File: config.mk
export PLATFORM = asap7
export DESIGN_NAME = alu_sequencer
export DESIGN_NICKNAME = d
export VERILOG_FILES = /design/src/rtl/alu_sequencer.sv
export SDC_FILE = /design/constraint.sdc
export NUM_CORES = 1
export LEC_CHECK = 0
export BUFFER_PORTS_ARGS = -buffer_cell BUFx2_ASAP7_75t_R
export CORE_MARGIN = 2
export CORE_UTILIZATION = 40
export CORNER = BC
export CTS_BUF_LIST = BUFx4_ASAP7_75t_R BUFx8_ASAP7_75t_R BUFx16f_ASAP7_75t_R
export CTS_CLUSTER_SIZE = 16
export DETAILED_ROUTE_END_ITERATION = 8
export GPL_ROUTABILITY_DRIVEN = 0
export PLACE_DENSITY = 0.61
export SETUP_SLACK_MARGIN = 20.0
export SLEW_MARGIN = 40
export SYNTH_ARGS = -nofsm -noshare
export SYNTH_HDL_FRONTEND = slang
export SYNTH_SLANG_ARGS = --single-unit
File: constraint.sdc
# times in ps, capacitances in fF
create_clock -name clk -period 510 [get_ports clk]
set_input_delay 153 -clock clk [delete_from_list [all_inputs] [get_ports clk]]
set_output_delay 153 -clock clk [all_outputs]
set_load 0.5 [all_outputs]
File: src/rtl/alu_sequencer.sv
// Command front end for the 8-bit bitslice ALU array: holds each slice op for a
// settle window before capture, and sequences MUL as shift-and-add over AND-lsb/ADD ops.
module alu_sequencer #(
  parameter int unsigned SETTLE = 2
) (
  input  logic        clk,
  input  logic        rst_n,
  input  logic        cmd_valid,
  output logic        cmd_ready,
  input  logic [3:0]  cmd_op,
  input  logic [7:0]  cmd_a,
  input  logic [7:0]  cmd_b,
  input  logic        cmd_cin,
  output logic [7:0]  slc_x,
  output logic [7:0]  slc_y,
  output logic [3:0]  slc_op,
  output logic        slc_cin,
  output logic        slc_cin2c,
  output logic        slc_lsb_y,
  input  logic [7:0]  slc_z,
  input  logic        slc_cout,
  output logic        rsp_valid,
  input  logic        rsp_ready,
  output logic [15:0] rsp_result,
  output logic        rsp_carry
);

  localparam logic [3:0] OP_ADD  = 4'b0000;
  localparam logic [3:0] OP_ANDL = 4'b0101;
  localparam logic [3:0] OP_CPL  = 4'b1000;
  localparam logic [3:0] OP_MUL  = 4'b1001;
  localparam logic [3:0] LAST    = 4'(SETTLE);

  typedef enum logic [2:0] {IDLE, SLICE, MUL_AND, MUL_ADD, RESP} state_e;

  state_e      state_q, state_d;
  logic [3:0]  cnt_q, cnt_d;
  logic [2:0]  idx_q, idx_d;
  logic [7:0]  a_q, a_d;
  logic [7:0]  b_q, b_d;
  logic [7:0]  acc_hi_q, acc_hi_d;
  logic [7:0]  acc_lo_q, acc_lo_d;
  logic [7:0]  slc_x_q, slc_x_d;
  logic [7:0]  slc_y_q, slc_y_d;
  logic [3:0]  slc_op_q, slc_op_d;
  logic        slc_cin_q, slc_cin_d;
  logic        slc_cin2c_q, slc_cin2c_d;
  logic        slc_lsb_y_q, slc_lsb_y_d;
  logic [15:0] res_q, res_d;
  logic        carry_q, carry_d;
  logic        last;
  logic [2:0]  idx_nx;

  always_ff @(posedge clk or negedge rst_n) begin
    if (!rst_n) begin
      state_q     <= IDLE;
      cnt_q       <= '0;
      idx_q       <= '0;
      a_q         <= '0;
      b_q         <= '0;
      acc_hi_q    <= '0;
      acc_lo_q    <= '0;
      slc_x_q     <= '0;
      slc_y_q     <= '0;
      slc_op_q    <= '0;
      slc_cin_q   <= 1'b0;
      slc_cin2c_q <= 1'b0;
      slc_lsb_y_q <= 1'b0;
      res_q       <= '0;
      carry_q     <= 1'b0;
    end else begin
      state_q     <= state_d;
      cnt_q       <= cnt_d;
      idx_q       <= idx_d;
      a_q         <= a_d;
      b_q         <= b_d;
      acc_hi_q    <= acc_hi_d;
      acc_lo_q    <= acc_lo_d;
      slc_x_q     <= slc_x_d;
      slc_y_q     <= slc_y_d;
      slc_op_q    <= slc_op_d;
      slc_cin_q   <= slc_cin_d;
      slc_cin2c_q <= slc_cin2c_d;
      slc_lsb_y_q <= slc_lsb_y_d;
      res_q       <= res_d;
      carry_q     <= carry_d;
    end
  end

  always_comb begin
    state_d     = state_q;
    cnt_d       = cnt_q;
    idx_d       = idx_q;
    a_d         = a_q;
    b_d         = b_q;
    acc_hi_d    = acc_hi_q;
    acc_lo_d    = acc_lo_q;
    slc_x_d     = slc_x_q;
    slc_y_d     = slc_y_q;
    slc_op_d    = slc_op_q;
    slc_cin_d   = slc_cin_q;
    slc_cin2c_d = slc_cin2c_q;
    slc_lsb_y_d = slc_lsb_y_q;
    res_d       = res_q;
    carry_d     = carry_q;
    last        = (cnt_q == LAST);
    idx_nx      = idx_q + 3'd1;

    case (state_q)
      IDLE: begin
        if (cmd_valid) begin
          a_d   = cmd_a;
          b_d   = cmd_b;
          cnt_d = '0;
          if (cmd_op == OP_MUL) begin
            state_d     = MUL_AND;
            acc_hi_d    = '0;
            acc_lo_d    = '0;
            idx_d       = '0;
            slc_x_d     = cmd_a;
            slc_op_d    = OP_ANDL;
            slc_lsb_y_d = cmd_b[0];
            slc_cin_d   = 1'b0;
            slc_cin2c_d = 1'b0;
          end else begin
            state_d     = SLICE;
            slc_x_d     = cmd_a;
            slc_y_d     = cmd_b;
            slc_op_d    = cmd_op;
            slc_cin_d   = cmd_cin;
            slc_cin2c_d = (cmd_op == OP_CPL);
            slc_lsb_y_d = 1'b0;
          end
        end
      end
      SLICE: begin
        if (last) begin
          res_d   = {8'h00, slc_z};
          carry_d = slc_cout;
          state_d = RESP;
        end else begin
          cnt_d = cnt_q + 4'd1;
        end
      end
      MUL_AND: begin
        // The settled AND-lsb result is the partial product; it goes straight onto y.
        if (last) begin
          cnt_d       = '0;
          state_d     = MUL_ADD;
          slc_op_d    = OP_ADD;
          slc_x_d     = acc_hi_q;
          slc_y_d     = slc_z;
          slc_cin_d   = 1'b0;
          slc_lsb_y_d = 1'b0;
        end else begin
          cnt_d = cnt_q + 4'd1;
        end
      end
      MUL_ADD: begin
        if (last) begin
          cnt_d    = '0;
          acc_hi_d = {slc_cout, slc_z[7:1]};
          acc_lo_d = {slc_z[0], acc_lo_q[7:1]};
          idx_d    = idx_nx;
          if (idx_q == 3'd7) begin
            state_d = RESP;
            res_d   = {slc_cout, slc_z, acc_lo_q[7:1]};
            carry_d = 1'b0;
          end else begin
            state_d     = MUL_AND;
            slc_op_d    = OP_ANDL;
            slc_x_d     = a_q;
            slc_lsb_y_d = b_q[idx_nx];
          end
        end else begin
          cnt_d = cnt_q + 4'd1;
        end
      end
      RESP: begin
        if (rsp_ready) state_d = IDLE;
      end
      default: state_d = IDLE;
    endcase
  end

  assign cmd_ready  = (state_q == IDLE);
  assign rsp_valid  = (state_q == RESP);
  assign rsp_result = res_q;
  assign rsp_carry  = carry_q;
  assign slc_x      = slc_x_q;
  assign slc_y      = slc_y_q;
  assign slc_op     = slc_op_q;
  assign slc_cin    = slc_cin_q;
  assign slc_cin2c  = slc_cin2c_q;
  assign slc_lsb_y  = slc_lsb_y_q;

endmodule

Word level (Yosys, flattened, before mapping). Cells that the tools add are included.

Output and inout port bits: 42. Logic and storage cells: 108. Bits in registers: 82. Input port bits: 34. Memory bits (read-only): 0. Latch bits: 0. RAM bits: 0. Memories: 0.

Div/mod/pow operators: 0. Add/sub/neg operators: 2. Shift-type cells: 0. Magnitude comparators: 1. Mux-type cells: 57. Multipliers: 0. Bitwise gates (word level): 0. Reduce and logical (&&, ||, !) cells: 15. Equal/unequal tests: 18.

Operators by type and width (number): two-way mux 8 bit (11); two-way mux 16 bit (3); case mux 8 bit (2 select lines) (3); two-way mux 4 bit (8); case mux 16 bit (2 select lines) (1); two-way mux 3 bit (9); case mux 4 bit (3 select lines) (2); case mux 8 bit (3 select lines) (1); != test 2 bit, second input constant (8); case mux 3 bit (5 select lines) (1); two-way mux 1 bit (12); AND reduction 4 bit (3); AND reduction 5 bit (2); equality test 4 bit, second input constant (2); equality test 3 x 2 -> 1 bit, second input constant (2); equality test 3 bit, second input constant (2); case mux 3 bit (2 select lines) (1); AND reduction 3 bit (2); nonzero test 2 bit (3); nonzero test 3 bit (2); adder 4 x 1 -> 4 bit, second input constant (1); equality test 4 x 2 -> 1 bit, second input constant (1); < comparator 3 x 4 -> 1 bit, second input constant (1); != test 2 x 1 -> 1 bit, second input constant (2); other kinds (9) (10).

Depth between registers and ports, before layout. Gate-level depths: netlist of the first run.

Depth after elaboration: 6. Mapped depth: 8. Depth with buffers taken out: 6.

Worst setup path after synthesis of the first run. OpenSTA, ideal clock, no wires.

Path type: input-to-reg. Start: in cmd_valid. End: reg slc_y_q[6], in the netlist slc_y[6]. Arrival: 277.2 ps. Buffers on the path: 3. Stages on the path: 8. Path slack: 218.1 ps. Data required time: 495.3 ps. Cell sequence: BUFx2 NAND2x1 AO31x2 AO21x1 BUFx3 BUFx3 NAND2x1 OA21x2.

Longest elaborated chain between the ends: 2.

Ends and longest elaborated chain: start, declared (RTL line 8) `input logic cmd_valid,`; != test 2 bit (no source line); AND reduction 4 bit (no source line); end signal, assigned (RTL line 80) `slc_y_q <= slc_y_d;`; end, declared (RTL line 44) `logic [7:0] slc_y_q, slc_y_d;`.

Every way passes these cells. A chain may end at the register's enable or synchronous reset.

Worst setup path after layout of the first run.
Start: reg state_q[0]. End: out cmd_ready.

Longest elaborated chain between the ends: 1.

Ends and longest elaborated chain: start, declared (RTL line 36) `state_e state_q, state_d;`; start signal, assigned (RTL line 72) `state_q <= state_d;`; zero test 3 bit (RTL line 186) `assign cmd_ready = (state_q == IDLE);`; end, declared (RTL line 9) `output logic cmd_ready,`.

Every way passes these cells.

==> out/summary.txt, run 1 <==
Outcome: completed
Peak VDD IR: 3.177 mV
Mean Syn Cell Area: 0.1419 sq um
R2r worst-path depth: 5
Area of the core: 150.9 sq um
Final core area utilization: 0.4892
Post-CTS Setup Bufs: 0
Critical path required time: 357 ps
First-pass GRT wire length: 2.158 mm
Worst-skew pair later-pin latency: 47 ps
Yosys cell types: 37
CTS H-Tree Depth: 3
Top cells by area, synth: DFFASRHQNx1 (49%), AO21x1 (7.5%), NAND2x1 (6.0%)
Sequential area share after synthesis: 0.4906
Crit path DAT: 201 ps
Largest net degree at the start of global routing: 53
Area growth, synth to finish: 17.94%
CP Class: flop to output port
Setup-failing EPs final: 0
Vias in the first global route: 4074
Port bufs: 75
#FFs+latches synth: 81
Reg clk slew, reported paths: 17 ps
Pins over their slew limit: 0
Synth area leader: DFFASRHQNx1
Sequential fraction of design power: 0.417
Ports: 76
Power Density: 14260 nW/um^2
# clock sinks: 81
TritonCTS Buffers: 9
Clock Tree Buf Depth: 2
Fmax: 2828 MHz
# DRC: 0
Total length of routed wires: 1.380 mm
Row cnt: 45
Fin nets: 618
Comb pwr share: 0.453
Syn Inst Count: 441
Synth Warn #: 1
DIE AREA: 272.5 sq um
Cell-internal power: 645.4 uW
Total GRT Usage: 0.06221
Crit end category: output port
HPWL reported at the end of detailed placement: 1.012 mm
Post_cts resized: 0
DP Area: 71.79 sq um
Post-Route Setup TNS: 0 ps
Vias per cell: 6.582
Drt pass-1 iters: 4
Vias: 4456
Clk network pwr share: 0.130
Finished Cell Area: 73.82 sq um
Routed wire per std cell: 2.038 um
Detail Route Antenna Nets: 0
Hold Path Stages: 1
Crit Path Max Fanout: 14
Total power: 1.053 mW
Total grt overflow: 0
Share of the synthesized area in the top cell type: 0.4906
Initial Util: 0.4148
Post-Syn Area: 62.59 sq um
Pleak: 35.71 nW
RSZ-0062 raised after global routing: false
Die X: 16.51 um
Hold Vio Cnt, Final: 0
CTS root buffer: BUFx4
Measured slew at the worst slew-check pin: 136.8 ps
Sw Ratio: 0.3870
Final Cycle Share: 0.6933
Max-slew headroom: 0.5724
Hold buffers post-CTS: 0
Initial DRC Count: 103
Period minus WS final: 353.6 ps
Share of layout cells above drive strength 1: 0.2743
Max Cap Viol: 0
CP Launch Type: flop
Switching pwr: 407.5 uW
Worst hold path type: flop to flop
CTS tree: built
N_diodes: 0
Die H: 16.51 um
Clock Skew: 2.534 ps
-- power groups by stage --
| stage | clock [mW] | combinational, mW | sequential, mW |
|---|---|---|---|
| after floorplan | 0 | 0.421 | 0.424 |
| after global placement | 0 | 0.474 | 0.444 |
| after detailed placement | 0 | 0.478 | 0.445 |
| after CTS | 0.139 | 0.480 | 0.440 |
| after global routing | 0.146 | 0.506 | 0.445 |
| final | 0.137 | 0.477 | 0.439 |
-- path summary, 6_finish.rpt --
kind	from	end	slack, ps
setup reg to reg	state_q[0]	acc_hi_q[5]	228
hold reg to reg	acc_lo_q[1]	acc_lo_q[1]	39
setup / recovery	state_q[0]	cmd_ready	156
max in group asynchronous	rst_n	rsp_result[14]	320
hold / removal	acc_lo_q[1]	acc_lo_q[1]	39
min in group asynchronous	rst_n	slc_x[7]	101
-- cell usage after synthesis --
library cell / count
DFFASRHQNx1: 81
INVx1: 65
AO21x1: 54
NAND2x1: 43
AND3x1: 35
OA211x2: 22
OA21x2: 21
NOR2x1: 16
OR3x1: 15
BUFx2: 14
AOI21x1: 13
OAI21x1: 9
BUFx3: 8
AND4x1: 4
BUFx6f: 4
OR2x2: 4
AND2x2: 3
AO21x2: 3
AO32x1: 3
AO31x2: 2
INVx2: 2
NAND3x2: 2
OR4x1: 2
OR5x1: 2
XNOR2x2: 2
AND2x4: 1
AND3x2: 1
AND4x2: 1
AO33x2: 1
AOI22x1: 1
BUFx12f: 1
INVx3: 1
INVx5: 1
NAND3x1: 1
NOR3x1: 1
OA22x2: 1
TIEHIx1: 1
-- worst max-delay path: stages, from the launching register on --
cell,delay (ps)
DFFASRHQNx1,84
NAND3x2,36
INVx5,12
BUFx2,16
-- stage by stage --
stage               cells  hold slack [ps]  setup WS (ps)
floorplan             521            36.49          218.1
global placement      661            37.86          186.0
detailed placement    661            38.39          183.5
CTS                   675            38.55          158.7
global route          677            39.79          148.2
finish                677            38.91          156.4
-- logic make-up after synthesis --
kind of cell | share of synthesized area
other | 0.0006988
and+or+nand+nor | 0.1959
DFF | 0.4906
buffers and inverters | 0.09108
xor gates and xnor gates | 0.005125
AOI/OAI and AO/OA | 0.2166
-- routing by layer --
metal / track usage / wire length [um] / vias to the layer above
M1: - / - / 1671
M5: 0.02294 / 59 / 0
M7: 0 / 0 / -
M2: 0.1480 / 548 / 2457
M6: 0 / 0 / 0
M4: 0.02719 / 174 / 45
M3: 0.1088 / 598 / 283
-- layout make-up --
| type | instances | area (sq um) |
|---|---|---|
| repair buffers | 79 | 6.284 |
| tie cells | 81 | 3.543 |
| well taps | 90 | 2.624 |
| multi-input cells | 263 | 26.14 |
| flip-flops and latches | 81 | 30.71 |
| fillers | 832 | 77.08 |
| clock buffers | 13 | 1.327 |
| clock inverters | 1 | 0.05832 |
| inverters | 69 | 3.135 |
-- flip-flops by register name, summed over array words and instances, names as in the netlist --
register and flops:
slc_lsb_y 1, rsp_result 16, a_q 8, idx_q 3, slc_y 8, state_q 3, slc_op 4, slc_cin 1
slc_cin2c 1, cnt_q 4, rsp_carry 1, slc_x 8, acc_lo_q 7, b_q 8, acc_hi_q 8
-- cell usage in the layout (no fill, tap or decap), drive strengths merged, types with 3 or more instances in the layout --
master     synthesis  layout
AND4               5       5
OR2                4       4
DFFASRHQN         81      81
AND2               4       4
TIEHI              1      81
AOI21             13      13
NOR2              16      16
NAND3              3       3
AO21              57      57
INV               69      70
OA211             22      22
NAND2             43      43
OAI21              9       9
OR3               15      15
AND3              36      36
OA21              21      21
BUF               27      92
AO32               3       3
Power figures use the tool's default switching activity.
==> inputs of run 2 (changes only) <==
- ABC_AREA: unset -> 1
- PLACE_DENSITY: 0.61 -> 0.63
- clock period: 510 -> 290 ps (I/O delays scaled with it)
==> out/summary.txt, run 2 <==
Outcome: completed (unchanged)
Area of the core: 170.8 sq um (was 150.9 sq um)
Max-slew headroom: 0.7027 (was 0.5724)
Pre-CTS WS: 42.15 ps (was 183.5 ps)
Pleak: 38.70 nW (was 35.71 nW)
Synth top cells by count: INVx1 (100), NAND2x1 (88), DFFASRHQNx1 (81) (was DFFASRHQNx1 (81), INVx1 (65), AO21x1 (54))
Routed length on M2: 598 um (was 548 um)
Final Cycle Share: 0.9123
Sequential area share after synthesis: 0.4385 (was 0.4906)
Drt pass-1 iters: 3 (was 4)
Row cnt: 48 (was 45)
Critical path required time: 203 ps (was 357 ps)
Vias per cell: 6.182 (was 6.582)
Fmax: 3780 MHz
Largest net degree at the start of global routing: 44 (was 53)
# clock sinks: 81 (unchanged)
Yosys cell types: 32 (was 37)
Syn Inst Count: 526 (was 441)
N_diodes: 0 (unchanged)
# DRC: 0 (unchanged)
Vias in the first global route: 4562 (was 4074)
Total GRT Usage: 0.06222 (was 0.06221)
M3 Wirelength: 746 um (was 598 um)
Post-Syn Area: 70.03 sq um (was 62.59 sq um)
CTS H-Tree Depth: 3 (unchanged)
Ports: 76 (unchanged)
Most common cell after layout, fill and taps aside: INVx1
Bufs and invs on worst path: 1 (was 2)
CP top delay family: flip-flops (unchanged)
CP cell instances: AND3x4, BUFx2 (was NAND3x2, INVx5, BUFx2)
Crit path DAT: 178 ps (was 201 ps)
CTS root buffer: BUFx4 (unchanged)
Pins over their slew limit: 0 (unchanged)
CTS tree: built (unchanged)
Synth area leader: DFFASRHQNx1 (unchanged)
HPWL reported at the end of detailed placement: 1.158 mm (was 1.012 mm)
Setup-failing EPs final: 0 (unchanged)
Share of the synthesized area in the top cell type: 0.4385 (was 0.4906)
CP Launch Type: flop (unchanged)
Crit end category: output port (unchanged)
CP max-delay cell: DFFASRHQNx1 (unchanged)
Area growth, synth to finish: 17.51% (was 17.94%)
Initial Util: 0.4101 (was 0.4148)
CP max stage delay: 58 ps (was 84 ps)
Mean Syn Cell Area: 0.1331 sq um (was 0.1419 sq um)
Synth Warn #: 1 (unchanged)
Die X: 17.23 um (was 16.51 um)
Clock Skew: 3.549 ps (was 2.534 ps)
DIE AREA: 296.9 sq um (was 272.5 sq um)
Top-count cell post-synth: INVx1 (was DFFASRHQNx1)
Vias: 4834 (was 4456)
Ys async rst share: 1.000 (unchanged)
Hold Vio Cnt, Final: 0 (unchanged)
Initial DRC Count: 105 (was 103)
Crit Path Max Fanout: 21 (was 14)
Power Density: 29630 nW/um^2 (was 14260 nW/um^2)
Share of layout cells above drive strength 1: 0.2274 (was 0.2743)
#FFs+latches synth: 81 (unchanged)
Measured slew at the worst slew-check pin: 95.14 ps (was 136.8 ps)
Fin nets: 715 (was 618)
Top FF cell, synth: DFFASRHQNx1 (unchanged)
Total grt overflow: 0 (unchanged)
Max reg flops: 16 (unchanged)
CP Class: flop to output port (unchanged)
Port bufs: 75 (unchanged)
Routed wire per std cell: 1.919 um (was 2.038 um)
Hold buffers post-CTS: 0 (unchanged)
Die H: 17.23 um (was 16.51 um)
RSZ-0062 raised after global routing: false (unchanged)
First-pass GRT wire length: 2.387 mm (was 2.158 mm)
Peak VDD IR: 7.326 mV (was 3.177 mV)
Post-Route Setup TNS: 0 ps (unchanged)
Period minus WS final: 264.6 ps
Total length of routed wires: 1.501 mm (was 1.380 mm)
Clock Tree Buf Depth: 2 (unchanged)
Most frequent cells in the layout: INVx1 (100), NAND2x1 (88), DFFASRHQNx1 (81), TIEHIx1 (81), BUFx2 (75) (was DFFASRHQNx1 (81), TIEHIx1 (81), BUFx2 (75), INVx1 (65), AO21x1 (54))
Final worst setup slack: 25.43 ps (was 156.4 ps)
Routed wl M4: 100 um (was 174 um)
Worst hold path type: flop to flop (unchanged)
Detail Route Antenna Nets: 0 (unchanged)
TritonCTS Buffers: 9 (unchanged)
Max Cap Viol: 0 (unchanged)
Reg clk slew, reported paths: 19 ps (was 17 ps)
Worst-skew pair later-pin latency: 49 ps (was 47 ps)
Top cells by area, synth: DFFASRHQNx1 (44%), NAND2x1 (11%), OAI21x1 (10%) (was DFFASRHQNx1 (49%), AO21x1 (7.5%), NAND2x1 (6.0%))
-- run 2: cell types whose count changed after synthesis, sizes merged, moves of 7 or more --
cell,delta
NAND2,+55
OAI21,+52
INV,+37
OA211,-21
AO21,-20
NOR2,+19
AND3,-18
OR3,-13
OA21,-10
AND2,+7
-- run 2: cell families after synthesis --
logic type             Yosys count  synth area share
AND/OR/NAND/NOR                175            0.2378
AO/OA/AOI/OAI                  133            0.2086
buffers and inverters          133            0.1076
flip-flops                      81            0.4385
XOR/XNOR                         3          0.006871
other                            1         0.0006246
-- run 2: report_power, final --
part	leakage [nW]	switching, mW	internal, mW
combinational	28.4	0.870	0.536
clock	1.20	0.161	0.102
sequential	9.09	0.105	0.664
total	38.7	1.14	1.30
-- run 2: what timing repair did --
action                                 CTS  global route
setup endpoints to repair                1             0
setup buffers                            2             0
resized for setup                        0             0
endpoints found under the hold margin    0             0
-- run 2: metrics by stage --
| stage | instance area, sq um | hold WS, ps | total power, mW | utilization | cells |
|---|---|---|---|---|---|
| 3_5_place_dp | 80.53 | 38.09 | 2.198 | 0.4716 | 764 |
| 6_report | 82.29 | 37.76 | 2.438 | 0.4819 | 782 |
| 4_1_cts | 82.29 | 38.13 | 2.459 | 0.4819 | 782 |
| 2_1_floorplan | 73.53 | 36.87 | 1.946 | - | 606 |
| 5_1_grt | 82.29 | 39.19 | 2.545 | 0.4819 | 782 |
| 3_3_place_gp | 80.53 | 37.86 | 2.184 | 0.4716 | 764 |
-- run 2: path summary, 6_finish.rpt --
path                       slack (ps)  cells past startpoint        from        end
max                                25                      2  state_q[1]  cmd_ready
min                                38                      1   slc_op[3]  slc_op[3]
max reg2reg                        44                      8  state_q[1]   slc_x[3]
min reg2reg                        38                      1   slc_op[3]  slc_op[3]
max in group asynchronous         174                      2       rst_n   idx_q[1]
min in group asynchronous          44                      1       rst_n   slc_y[6]
-- run 2: final cells by class --
cell class                 instances  area, sq um
fill                             951        88.47
clock inverter                     6       0.4957
tap                               96        2.799
multi-input combinational        311        31.74
clock buffer                      10        1.094
sequential                        81        30.71
inverter                         106        4.753
timing repair buffer              91        7.159
tie                               81        3.543
-- run 2: layer usage --
layer | vias to the layer above | global-route usage | part of all wire
M7 | - | 0 | 0
M6 | 0 | 0 | 0
M5 | 0 | 0.02123 | 0.037
M4 | 57 | 0.01799 | 0.067
M3 | 222 | 0.1236 | 0.50
M2 | 2704 | 0.1399 | 0.40
M1 | 1851 | - | -
